==> src/rtl/seq_div_pkg.sv <==
// Shared types and default widths for the sequential restoring divider.
package seq_div_pkg;

   localparam int DW_DEF = 8;
   localparam int VW_DEF = 4;

   typedef enum logic [1:0] {
      ST_IDLE = 2'b00,
      ST_CALC = 2'b01,
      ST_DONE = 2'b10
   } state_t;

endpackage

==> src/rtl/div_step.sv <==
// One restoring-division step: shift in the next dividend bit, trial-subtract, select.
module div_step
   import seq_div_pkg::*;
#(
   parameter int VW = VW_DEF
) (
   input  logic [VW-1:0] rem_i,
   input  logic          bit_i,
   input  logic [VW-1:0] divisor_i,
   output logic [VW-1:0] rem_o,
   output logic          qbit_o
);

   logic [VW:0] shifted;

   // The shifted value is below twice the divisor, so a kept difference fits in VW bits.
   always_comb begin
      shifted = {rem_i, bit_i};
      qbit_o  = (shifted >= {1'b0, divisor_i});
      rem_o   = qbit_o ? (shifted[VW-1:0] - divisor_i) : shifted[VW-1:0];
   end

endmodule

==> src/rtl/seq_div.sv <==
// Sequential unsigned restoring divider, one quotient bit per clock, MSB first.
module seq_div
   import seq_div_pkg::*;
#(
   parameter int DW = DW_DEF,
   parameter int VW = VW_DEF
) (
   input  logic          clk,
   input  logic          rst,
   input  logic          in_valid,
   output logic          in_ready,
   input  logic [DW-1:0] dividend,
   input  logic [VW-1:0] divisor,
   output logic          out_valid,
   input  logic          out_ready,
   output logic [DW-1:0] quotient,
   output logic [VW-1:0] remainder,
   output logic          dbz
);

   localparam int CW   = (DW > 1) ? $clog2(DW) : 1;
   localparam int CNTW = CW + 1;

   state_t          state_q, state_d;
   logic [DW-1:0]   dvd_q, dvd_d;
   logic [VW-1:0]   dvs_q, dvs_d;
   logic [DW-1:0]   quo_q, quo_d;
   logic [VW-1:0]   rem_q, rem_d;
   logic [CNTW-1:0] cnt_q, cnt_d;
   logic            dbz_q, dbz_d;

   logic            step_bit;
   logic [VW-1:0]   step_rem;
   logic            step_qbit;

   assign step_bit = dvd_q[cnt_q[CW-1:0]];

   div_step #(.VW(VW)) u_step (
      .rem_i     (rem_q),
      .bit_i     (step_bit),
      .divisor_i (dvs_q),
      .rem_o     (step_rem),
      .qbit_o    (step_qbit)
   );

   // Counter runs DW-1 down past zero; its extra MSB marks the trailing cycle before DONE.
   always_comb begin
      state_d = state_q;
      dvd_d   = dvd_q;
      dvs_d   = dvs_q;
      quo_d   = quo_q;
      rem_d   = rem_q;
      cnt_d   = cnt_q;
      dbz_d   = dbz_q;
      case (state_q)
         ST_IDLE: begin
            if (in_valid) begin
               dvd_d = dividend;
               dvs_d = divisor;
               rem_d = '0;
               if (divisor == '0) begin
                  state_d = ST_DONE;
                  quo_d   = '1;
                  cnt_d   = '0;
                  dbz_d   = 1'b1;
               end else begin
                  state_d = ST_CALC;
                  quo_d   = '0;
                  cnt_d   = CNTW'(DW - 1);
                  dbz_d   = 1'b0;
               end
            end
         end
         ST_CALC: begin
            if (cnt_q[CW]) begin
               state_d = ST_DONE;
            end else begin
               rem_d = step_rem;
               quo_d = (quo_q << 1) | DW'(step_qbit);
               cnt_d = cnt_q - 1'b1;
            end
         end
         ST_DONE: begin
            if (out_ready) state_d = ST_IDLE;
         end
         default: state_d = ST_IDLE;
      endcase
   end

   always_ff @(posedge clk or posedge rst) begin
      if (rst) begin
         state_q <= ST_IDLE;
         dvd_q   <= '0;
         dvs_q   <= '0;
         quo_q   <= '0;
         rem_q   <= '0;
         cnt_q   <= '0;
         dbz_q   <= 1'b0;
      end else begin
         state_q <= state_d;
         dvd_q   <= dvd_d;
         dvs_q   <= dvs_d;
         quo_q   <= quo_d;
         rem_q   <= rem_d;
         cnt_q   <= cnt_d;
         dbz_q   <= dbz_d;
      end
   end

   assign in_ready  = (state_q == ST_IDLE);
   assign out_valid = (state_q == ST_DONE);
   assign quotient  = quo_q;
   assign remainder = rem_q;
   assign dbz       = dbz_q;

endmodule

==> config.mk <==
export PLATFORM = asap7
export DESIGN_NAME = seq_div
export DESIGN_NICKNAME = d
export VERILOG_FILES = /design/src/rtl/seq_div_pkg.sv /design/src/rtl/div_step.sv /design/src/rtl/seq_div.sv
export SDC_FILE = /design/constraint.sdc
export NUM_CORES = 1
export LEC_CHECK = 0
export ABC_AREA = 1
export BUFFER_PORTS_ARGS = -buffer_cell BUFx2_ASAP7_75t_R
export CORE_UTILIZATION = 63
export CORNER = TC
export CTS_BUF_LIST = BUFx8_ASAP7_75t_R BUFx16f_ASAP7_75t_R
export CTS_CLUSTER_DIAMETER = 30
export CTS_CLUSTER_SIZE = 28
export DETAILED_ROUTE_END_ITERATION = 16
export PLACE_DENSITY = 0.95
export RECOVER_POWER = 100
export SLEW_MARGIN = 20
export SYNTH_ARGS = -nofsm -noshare
export SYNTH_HDL_FRONTEND = slang
export SYNTH_HIERARCHICAL = 1
export SYNTH_MINIMUM_KEEP_SIZE = 0
export SYNTH_SLANG_ARGS = --single-unit
==> constraint.sdc <==
# times in ps, capacitances in fF
create_clock -name clk -period 563 [get_ports clk]
set_input_delay 112.6 -clock clk [delete_from_list [all_inputs] [get_ports clk]]
set_output_delay 112.6 -clock clk [all_outputs]
set_load 1 [all_outputs]
# ---- Word level (Yosys, flattened, before mapping)
# Cells that the tools add are included.
dict set report op_classes {
  addsub 2
  order_cmp 2
  n_eq_ne 6
  mux 20
  bitwise_logic 1
  n_reduce_logical 7
}
# op count
set op_table {}
lappend op_table {{8-bit two-way mux} 3}
lappend op_table {{4-bit two-way mux} 5}
lappend op_table {{4-bit case mux with 2 select lines} 2}
lappend op_table {{8-bit case mux with 2 select lines} 1}
lappend op_table {{2-bit two-way mux} 4}
lappend op_table {{8-bit by 1-bit bitwise OR with 8-bit output} 1}
lappend op_table {{2-bit != test (second input constant)} 3}
lappend op_table {{2-bit case mux with 3 select lines} 1}
lappend op_table {{3-bit AND reduction} 2}
lappend op_table {{5-bit by 4-bit >= comparator with 1-bit output} 1}
lappend op_table {{4-bit zero test} 1}
lappend op_table {{3-bit by 4-bit less-than comparator with 1-bit output (second input constant)} 1}
lappend op_table {{2-bit AND reduction} 2}
lappend op_table {{4-bit by 1-bit subtractor with 4-bit output (second input constant)} 1}
lappend op_table {{4-bit subtractor} 1}
lappend op_table {{1-bit binary-select mux with 3-bit select} 1}
lappend op_table {{3-bit two-way mux} 1}
lappend op_table {{2-bit by 1-bit equality test with 1-bit output (second input constant)} 1}
lappend op_table {{2-bit equality test (second input constant)} 1}
lappend op_table {{2-bit zero test} 1}
lappend op_table {{1-bit two-way mux} 2}
lappend op_table {{2-bit by 1-bit != test with 1-bit output (second input constant)} 1}
lappend op_table {{2-bit nonzero test} 1}
dict set report totals {
  reg_bits 31
  in_bits 16
  out_inout_bits 15
  wordCells 46
}

# ---- Logic depth before layout (Yosys ltp)
# Gate-level depths: netlist of the first run.
dict set report logic_depth {
  ltp_word 6
  ltp_mapped 15
  depth_no_buf 15
}

# ---- Hierarchy
# The synthesis of the first run kept the hierarchy.
# mod instances cells_each area_each_um2 seq_area_each_um2
set modules_own_cells {}
lappend modules_own_cells {seq_div 1 188 26.769 11.751}
lappend modules_own_cells {div_step 1 47 4.855 0.000}

# ---- Least setup slack after synthesis of the first run
# Ideal clock, no wire load.
dict set report synth_path {
  path_kind {register to register}
  startpoint {register cnt_q[0]}
  endpoint {register rem_q[1], in the netlist remainder[1]}
  setup_time_ps 26.9
  t_arrival_ps 337.6
  required_ps 536.1
  path_slack_ps 198.5
  stages_incl_launch_ff 15
  path_buffers 1
  period_less_slack_ps 364.5
  path_cell_list {DFFASRHQNx1 > BUFx3 > OR2x2 > AOI21x1 > OAI21x1 > NAND2x1 > INVx1 > NAND2x2 > FAx1 > INVx1 > NAND2x2 > OAI21x1 > INVx1 > OR3x1 > OAI21x1}
}
dict set report synth_between {
  elab_chain_len 6
  elab_cells_between_ends 7
  cone_classes {1 x add/sub; 1 x order compare; 5 x mux}
}
# item line
set synth_lines {}
lappend synth_lines {{start, declared} seq_div.sv:29} ;# logic [CNTW-1:0] cnt_q, cnt_d;
lappend synth_lines {{start signal, assigned} seq_div.sv:105} ;# cnt_q <= cnt_d;
lappend synth_lines {{1-bit binary-select mux with 3-bit select *} seq_div.sv:36} ;# assign step_bit = dvd_q[cnt_q[CW-1:0]];
lappend synth_lines {{1-bit two-way mux (implied by the code) *} seq_div.sv:36}
lappend synth_lines {{named net step_bit} seq_div.sv:32} ;# logic step_bit;
lappend synth_lines {{4-bit subtractor or 5-bit by 4-bit >= comparator with 1-bit output (tied branches)} {div_step.sv:20, div_step.sv:19}}
lappend synth_lines {{4-bit two-way mux *} div_step.sv:20} ;# rem_o = qbit_o ? (shifted[VW-1:0] - divisor_i) : shifted[VW-1:0];
lappend synth_lines {{named net step_rem[1]} seq_div.sv:33} ;# logic [VW-1:0] step_rem;
lappend synth_lines {{4-bit two-way mux *} seq_div.sv:75} ;# if (cnt_q[CW]) begin
lappend synth_lines {{4-bit case mux with 2 select lines *} seq_div.sv:55} ;# case (state_q)
lappend synth_lines {{end signal, assigned} seq_div.sv:104} ;# rem_q <= rem_d;
lappend synth_lines {{end, declared} seq_div.sv:28} ;# logic [VW-1:0] rem_q, rem_d;
# The timed path passes the listed nets; every way through them passes the cells marked *. The select of a mux whose other input is x is not followed.
# A chain may end at the register's enable or synchronous reset.

# ---- Worst setup path in the final report of the first run
dict set report layout_path {
  startpoint {register state_q[1]}
  endpoint {register dbz_q, in the netlist dbz}
}
dict set report layout_between {
  elab_chain_len 2
}
# item line
set layout_lines {}
lappend layout_lines {{start, declared} seq_div.sv:24} ;# state_t state_q, state_d;
lappend layout_lines {{start signal, assigned} seq_div.sv:100} ;# state_q <= state_d;
lappend layout_lines {{2-bit zero test} seq_div.sv:55}
lappend layout_lines {{2-bit AND reduction (no line)} --}
lappend layout_lines {{end signal, assigned} seq_div.sv:106} ;# dbz_q <= dbz_d;
lappend layout_lines {{end, declared} seq_div.sv:30} ;# logic dbz_q, dbz_d;
# No other way between the ends.

==> flow_metrics.tcl, run 1 <==
set metrics [dict create \
    startpoint_type "flip-flop" \
    hold_viol_final 0 \
    final_util_pct 76.95 \
    syn_inst 235 \
    critical_path_arrival_ps 457 \
    ys_warn_count 33 \
    finalCriticalPeriod_ps 427.1 \
    syn2layout_area_growth_pct 15.31 \
    ir_drop_mv 3.565 \
    worstPathRequired_ps 593 \
    wl_um 513 \
    clk_latency_ps 47 \
    maxClockFrequency_mhz 2341 \
    drv_cap 0 \
    first_pass_iters 3 \
    swShare_pct 48.14 \
    grt_pass1_wl_um 894 \
    pwr-share-comb_pct 63.7 \
    synthTopCellsByCount "INVx1, OAI21x1, DFFASRHQNx1" \
    coreArea_um2 47.39 \
    p_per_area_mw_per_mm2 14510 \
    slew_headroom_pct 29.38 \
    critPathKind "reg2reg" \
    hold_buffers 0 \
    syn-cell-area_um2 31.62 \
    status "complete, no violations" \
    skew_ps 2.025 \
    cts_sinks 31 \
    route.antenna.remaining_nets 0 \
    die_y_um 9.084 \
    start_util_pct 66.74 \
    intPower_mw 0.2744 \
    ios 31 \
    syn_avg_cell_area_um2 0.1346 \
    cp_max_fo 28 \
    wl_per_cell_um 1.487 \
    fin_tns_setup_ps 0 \
    rsz0062_at_grt "false" \
    root_buffer "BUFx8" \
    dr.first_iter.drc_count 48 \
    dr_wl_m3_um 257 \
    pwr-share-clk_pct 11.1 \
    p_seq_share_pct 25.2 \
    route.m4.wl_um 46 \
    end_kind "flip-flop" \
    vias 2046 \
    worst_pin_slew_ps 226.0 \
    overflow 0 \
    clkTransAtPathRegs_ps 13 \
    synth_area_leaders "DFFASRHQNx1, OAI21x1, NAND2x1" \
    via_per_inst 5.930 \
    cts_tree "done" \
    m2_length_um 179 \
    synth_top_area_share_pct 37.16 \
    grt_start_max_net_pins 29 \
    slew_viol_final 0 \
    h-tree-depth 2 \
    yosysTopAreaCell "DFFASRHQNx1" \
    postCtsResizedCells 0 \
    fp-row-count 25 \
    cts_buffers 5 \
    highest_layer "M5" \
    reg2reg_slack_ps 136 \
    synth_flop_cell "DFFASRHQNx1" \
    synth.most_common_cell "INVx1" \
    p_leak_nw 22.93 \
    dieArea_um2 82.52 \
    diodes 0 \
    fin_nets 312 \
    period_share_pct 75.87 \
    drive_above_1_share_pct 26.10 \
    worstHoldPathType "reg2reg" \
    synth-seq-cells 31 \
    grt_use_total_pct 8.861 \
    grt_pass1_vias 2036 \
    place.gp.congestion 0.5181 \
    place_hpwl_um 394.8 \
    synth_cell_types 30 \
    port_buffers 30 \
    p_sw_mw 0.2548 \
    synthArstFlopShare_pct 100.0 \
    drcViolationCount 0 \
    synth-seq-area-share_pct 37.16 \
    clk_path_buf_depth 2 \
    die_x_um 9.084 \
    postCtsSetupBuffers 0 \
    setup_violations 0 \
]
==> flip-flops by register name, indices dropped and copies added, names as in the netlist <==
signal	cells
dvd_q	8
dvs_q	4
state_q	2
quotient	8
cnt_q	4
remainder	4
dbz	1
==> critical path, stage by stage (launching register included) <==
cell and delay (ps):
DFFASRHQNx1 97, NAND3x1 127, INVx3 85, NAND2x1 53
OA21x2 31
==> cells by family after synthesis <==
| logic type | share of synthesized area (%) |
|---|---|
| simple gates | 29.37 |
| compound gates | 19.82 |
| buf+inv | 10.83 |
| flops | 37.16 |
| xor+xnor | 2.029 |
| fa+ha+maj | 0.6455 |
| other cells | 0.1383 |
==> per-layer routing <==
layer	up-vias	global-route usage, %
M1	809	-
M2	1096	18.73
M3	113	17.48
M4	28	2.637
M5	0	4.654
M6	0	0
M7	-	0
==> worst paths after layout <==
path                                    from      endpoint  depth (start not counted)
worst max-delay path              state_q[1]           dbz                          4
worst min-delay path            remainder[3]  remainder[3]                          1
worst max register to register    state_q[1]           dbz                          4
worst min register to register  remainder[3]  remainder[3]                          1
max in group asynchronous                rst   quotient[2]                          3
min in group asynchronous                rst           dbz                          2
==> cells in the final DEF, fill, tap and decap left out, types with 2 or more instances in the layout <==
| cell | count |
|---|---|
| DFFASRHQNx1 | 31 |
| AND2x2 | 13 |
| XNOR2x2 | 3 |
| INVx1 | 41 |
| NAND2x1 | 22 |
| NOR2x2 | 3 |
| AO21x1 | 14 |
| OAI21x1 | 34 |
| BUFx2 | 32 |
| OA21x2 | 2 |
| INVx2 | 4 |
| NAND3x1 | 12 |
| OR2x2 | 2 |
| NAND2x2 | 7 |
| TIEHIx1 | 31 |
| AOI21x1 | 5 |
| OR3x1 | 5 |
| NOR2x1 | 20 |
| BUFx8 | 6 |
| AOI22x1 | 2 |
==> area by class of cell <==
class	instances	area [µm²]
Fill cell	246	10.92
Multi-Input combinational cell	147	16.21
Inverter	47	2.245
Timing Repair Buffer	32	2.333
Sequential cell	31	11.75
Tap cell	50	1.458
Clock inverter	1	0.05832
Clock buffer	6	1.050
Tie cell	31	1.356
==> power by group through the flow <==
stage	Combinational, mW	Sequential, mW	Clock (mW)
after floorplan	0.330	0.126	0
after global placement	0.333	0.135	0
after detailed placement	0.339	0.135	0
after CTS	0.340	0.134	0.0597
after global routing	0.355	0.135	0.0621
final	0.337	0.133	0.0588
==> through the flow <==
step | hold WS (ps) | setup WS (ps) | instances | area [µm²] | power, mW
2_1_floorplan | 54.76 | 198.5 | 265 | 32.94 | 0.4559
3_3_place_gp | 56.39 | 146.9 | 336 | 35.40 | 0.4676
3_5_place_dp | 56.74 | 136.5 | 338 | 35.69 | 0.4742
4_1_cts | 56.53 | 141.4 | 345 | 36.80 | 0.5343
5_1_grt | 57.90 | 121.4 | 345 | 36.46 | 0.5523
6_report | 56.02 | 135.9 | 345 | 36.46 | 0.5293
No activity file was read; power rests on OpenSTA's default activity.
==> run 2: changes to the inputs <==
--- a/config.mk
+++ b/config.mk
@@ -7,13 +7,13 @@
 export LEC_CHECK = 0
 export ABC_AREA = 1
 export BUFFER_PORTS_ARGS = -buffer_cell BUFx2_ASAP7_75t_R
-export CORE_UTILIZATION = 63
+export CORE_UTILIZATION = 53
 export CORNER = TC
 export CTS_BUF_LIST = BUFx8_ASAP7_75t_R BUFx16f_ASAP7_75t_R
 export CTS_CLUSTER_DIAMETER = 30
 export CTS_CLUSTER_SIZE = 28
 export DETAILED_ROUTE_END_ITERATION = 16
-export PLACE_DENSITY = 0.95
+export PLACE_DENSITY = 0.88
 export RECOVER_POWER = 100
 export SLEW_MARGIN = 20
 export SYNTH_ARGS = -nofsm -noshare
==> constraint.sdc (replaced) <==
# times in ps, capacitances in fF
create_clock -name clk -period 380 [get_ports clk]
set_input_delay 76 -clock clk [delete_from_list [all_inputs] [get_ports clk]]
set_output_delay 76 -clock clk [all_outputs]
set_load 1 [all_outputs]
==> flow_metrics.tcl, run 2 (synthesis results as in run 1) <==
set metrics [dict create \
    status "complete, no violations" \
    ir_drop_mv 5.503 \
    skew_ps 2.247 \
    port_buffers 30 \
    fin_tns_setup_ps 0 \
    fillers 308 \
    holdWs_ps 50.07 \
    endpoint "remainder[0]" \
    multi_input_area_um2 16.15 \
    coreArea_um2 57.97 \
    vias 2061 \
    swShare_pct 47.64 \
    rr_worst_depth 15 \
    die_x_um 9.724 \
    clk_path_buf_depth 2 \
    grt_pass1_vias 2085 \
    end_kind "flip-flop" \
    drv_cap 0 \
    slew_headroom_pct 56.10 \
    wl_um 517 \
    layout_common_cells "INVx1, OAI21x1, BUFx2" \
    slew_viol_final 0 \
    cts_buffers 5 \
    layout_commonest_cell "INVx1" \
    period_share_pct 95.45 \
    cp_max_fo 8 \
    start_util_pct 54.55 \
    via_per_inst 5.773 \
    p_sw_mw 0.3815 \
    worstPathRequired_ps 408 \
    startpoint_type "flip-flop" \
    p_leak_nw 23.60 \
    place.gp.congestion 0.5075 \
    reg2reg_slack_ps 17 \
    ios 31 \
    grt_start_max_net_pins 32 \
    drive_above_1_share_pct 27.24 \
    maxClockFrequency_mhz 2757 \
    hold_buffers 0 \
    pwr-share-comb_pct 65.1 \
    crit_path_start "cnt_q[0]" \
    cts_tree "done" \
    rsz0062_at_grt "false" \
    h-tree-depth 2 \
    reg2reg_from "cnt_q[0]" \
    p_per_area_mw_per_mm2 21560 \
    clk_latency_ps 47 \
    syn2layout_area_growth_pct 17.47 \
    fin_nets 317 \
    first_pass_iters 2 \
    finalCriticalPeriod_ps 362.7 \
    rr_endpoint "remainder[0]" \
    clkTransAtPathRegs_ps 14 \
    route.antenna.remaining_nets 0 \
    worst_pin_slew_ps 140.5 \
    critical_path_arrival_ps 391 \
    setup_violations 0 \
    p_seq_share_pct 23.6 \
    dr.first_iter.drc_count 9 \
    root_buffer "BUFx8" \
    place_hpwl_um 393.9 \
    cts_sinks 31 \
    drcViolationCount 0 \
    diodes 0 \
    hold_viol_final 0 \
    grt_use_total_pct 7.174 \
    wl_per_cell_um 1.448 \
    intPower_mw 0.4194 \
    fp-row-count 28 \
    overflow 0 \
    ff_latch_area_um2 11.75 \
    pwr-share-clk_pct 11.3 \
    die_y_um 9.724 \
    grt_pass1_wl_um 894 \
    dieArea_um2 94.56 \
    worstHoldPathType "in2reg" \
    hp-start "dividend[6]" \
    critPathKind "reg2reg" \
]
## run 2: cell types whose count changed in the layout (fill, tap and decap cells not counted), sizes merged
cell,previous run,this run
BUF,38,43
INV,48,49
## run 2: area by class of cell
type | instances | share of cell area [%]
inverter | 47 | 6.044
clock buffer | 6 | 2.826
clock inverter | 2 | 0.3532
tie | 31 | 3.650
multi-input combinational | 147 | 43.49
tap | 56 | 4.396
timing repair buffer | 37 | 7.614
sequential | 31 | 31.63
## run 2: per-stage QoR
step           util [%]  instance area [µm²]  worst slack (ps)  total power, mW  instances
6_report          64.08                37.15             17.28           0.8009        357
5_1_grt           64.08                37.15             1.855           0.8365        357
4_1_cts           64.31                37.28             5.954           0.8059        356
3_5_place_dp      62.27                36.10             1.450           0.7142        348
3_3_place_gp      62.27                36.10             5.490           0.7070        348
2_1_floorplan         -                32.94             15.47           0.6754        265
## run 2: how the worst min path moves through the flow
stage | to | slack [ps] | cells after the start
after floorplan | remainder[0] | 55 | 1
after global placement | remainder[3] | 56 | 1
after detailed placement | remainder[1] | 57 | 1
after CTS | dvd_q[6] | 50 | 2
after global routing | dvd_q[6] | 49 | 2
final | dvd_q[6] | 50 | 2
## run 2: power by group through the flow
stage          registers, mW  logic, mW  clock network, mW
2_1_floorplan          0.187      0.489                  0
3_3_place_gp           0.196      0.511                  0
6_report               0.189      0.521             0.0905
4_1_cts                0.195      0.519             0.0919
3_5_place_dp           0.197      0.517                  0
5_1_grt                0.192      0.550             0.0947
## run 2: layer usage
metal	wire length (µm)	share of wire, %	up-vias	GRT usage (%)
M1	-	-	820	-
M2	191	37	1134	14.85
M3	264	51	84	15.15
M4	33	6.4	23	1.982
M5	27	5.2	0	2.814
M6	0	0	0	0
M7	0	0	-	0
## run 2: worst max-delay path, cell delays in order (launching register included)
cell	delay [ps]
DFFASRHQNx1	64
BUFx6f	28
OR2x2	25
AOI21x1	13
OAI21x1	12
NAND2x1	23
NOR2x1	22
NAND2x2	14
AOI21x1	15
OAI21x1	20
BUFx3	35
NAND2x2	12
OAI21x1	8
INVx1	10
OR3x1	32
OAI21x1	9
## run 2: what timing repair did
action                     CTS  global route
setup buffers                0             1
resized for setup            0             0
setup endpoints to repair    0             4
==> run 3: changes to the inputs <==
--- a/config.mk
+++ b/config.mk
@@ -7,7 +7,9 @@
 export LEC_CHECK = 0
 export ABC_AREA = 1
 export BUFFER_PORTS_ARGS = -buffer_cell BUFx2_ASAP7_75t_R
-export CORE_UTILIZATION = 53
+export CELL_PAD_IN_SITES_DETAIL_PLACEMENT = 1
+export CELL_PAD_IN_SITES_GLOBAL_PLACEMENT = 1
+export CORE_UTILIZATION = 42
 export CORNER = TC
 export CTS_BUF_LIST = BUFx8_ASAP7_75t_R BUFx16f_ASAP7_75t_R
 export CTS_CLUSTER_DIAMETER = 30
==> flow_metrics.tcl, run 3 (synthesis results as in run 1) <==
set metrics [dict create \
    status "complete, no violations" \
    reg2reg_from "state_q[1]" \
    clkTransAtPathRegs_ps 14 \
    drcViolationCount 0 \
    m2_length_um 211 \
    grt_pass1_wl_um 982 \
    root_buffer "BUFx8" \
    dr.first_iter.drc_count 22 \
    wl_per_cell_um 1.598 \
    place_hpwl_um 455.6 \
    fin_nets 318 \
    critPathSlowestCell "INVx1" \
    layout_common_cells "INVx1, OAI21x1, DFFASRHQNx1, TIEHIx1, BUFx2" \
    whs_endpoint "dvd_q[6]" \
    route.m4.wl_um 42 \
    holdWs_ps 49.50 \
    grt_pass1_vias 2141 \
    h-tree-depth 2 \
    clk_latency_ps 47 \
    maxClockFrequency_mhz 2748 \
    dp.cells 353 \
    die_y_um 10.68 \
    place.gp.congestion 0.5298 \
    diodes 0 \
    dieArea_um2 114.0 \
    slew_headroom_pct 18.63 \
    first_pass_iters 2 \
    syn2layout_area_growth_pct 18.44 \
    overflow 0 \
    cts_tree "done" \
    worstPathRequired_ps 408 \
    skew_ps 1.994 \
    startpoint_type "flip-flop" \
    p_leak_nw 23.73 \
    design_area_um2 37.46 \
    hp-start "dividend[6]" \
    p_per_area_mw_per_mm2 21700 \
    via_per_inst 5.780 \
    hold_viol_final 0 \
    reg2reg_slack_ps 16 \
    cp_num_buf_inv 1 \
    ios 31 \
    vias 2098 \
    wl_um 580 \
    period_share_pct 95.76 \
    critical_path_arrival_ps 392 \
    cp_max_fo 28 \
    die_x_um 10.68 \
    ir_drop_mv 4.790 \
    cp_slowest_stage_delay_ps 102 \
    cts_buffers 5 \
    dr_wl_m3_um 302 \
    layout_commonest_cell "INVx1" \
    rr_endpoint "dbz" \
    fin_cells 363 \
    rr_worst_depth 4 \
    ff_latch_area_um2 11.75 \
    fillers 504 \
    grt_use_total_pct 6.785 \
    clk_path_buf_depth 2 \
    drive_above_1_share_pct 27.57 \
    finalCriticalPeriod_ps 363.9 \
    route.antenna.remaining_nets 0 \
    coreArea_um2 72.32 \
    worstHoldPathCells 2 \
    final_util_pct 51.79 \
    multi_input_area_um2 16.23 \
    port_buffers 30 \
    critPathKind "reg2reg" \
    end_kind "flip-flop" \
    worst_pin_slew_ps 260.4 \
    finalPower_mw 0.8129 \
    cts_sinks 31 \
    start_util_pct 43.73 \
    crit_family "simple AND/OR/NAND/NOR gates" \
    setup_violations 0 \
    cp_cell_sequence "NAND3x2, INVx1, NAND2x1, OA21x2" \
    fp-row-count 31 \
    grt_start_max_net_pins 29 \
    drv_cap 0 \
    place_area_um2 36.25 \
    worstHoldPathType "in2reg" \
    slew_viol_final 0 \
]
run 3: cell count changes in the layout (fill, tap and decap cells not counted), sizes merged:
| cell | before | now |
|---|---|---|
| BUF | 43 | 44 |
| INV | 49 | 48 |
run 3: final cells by class:
cell class | count | area share [%]
well taps | 62 | 4.827
repair buffers | 38 | 7.902
flip-flops and latches | 31 | 31.37
tie cells | 31 | 3.620
inverters | 47 | 5.995
multi-input cells | 147 | 43.32
clock buffers | 6 | 2.803
clock inverters | 1 | 0.1557
run 3: through the flow:
stage / setup WS (ps) / TNS (ps)
after floorplan: 15.47 / 0
after global placement: 13.50 / 0
after detailed placement: 2.022 / 0
after CTS: 6.506 / 0
after global routing: -0.4314 / -0.4314
final: 16.11 / 0
run 3: how the worst max path moves through the flow:
| stage | start | endpoint | slack [ps] | cells past startpoint |
|---|---|---|---|---|
| 2_1_floorplan | cnt_q[0] | remainder[1] | 15 | 14 |
| 3_3_place_gp | cnt_q[1] | remainder[1] | 13 | 14 |
| 3_5_place_dp | cnt_q[1] | remainder[1] | 2 | 14 |
| 4_1_cts | cnt_q[1] | remainder[0] | 7 | 15 |
| 5_1_grt | cnt_q[0] | remainder[1] | -0.4 | 14 |
| 6_report | state_q[1] | dbz | 16 | 4 |
run 3: layer usage:
metal	up-vias	share of wire [%]	GRT usage, %
M4	23	7.2	2.524
M1	820	-	-
M3	81	52	14.32
M5	0	4.0	2.176
M6	0	0	0
M2	1174	36	13.96
M7	-	0	0
run 3: report_power, final:
part | internal (mW) | total (mW) | switching, mW | leakage, nW
clock network | 0.0541 | 0.0883 | 0.0342 | 1.48
registers | 0.157 | 0.191 | 0.0341 | 5.18
logic | 0.215 | 0.534 | 0.319 | 17.1
run 3: timing repair:
action	4_1_cts	5_1_grt
hold endpoints to repair	0	0
endpoints found under the setup margin	0	4
resized for setup	0	3
setup buffers	0	3
hold buffers	0	0
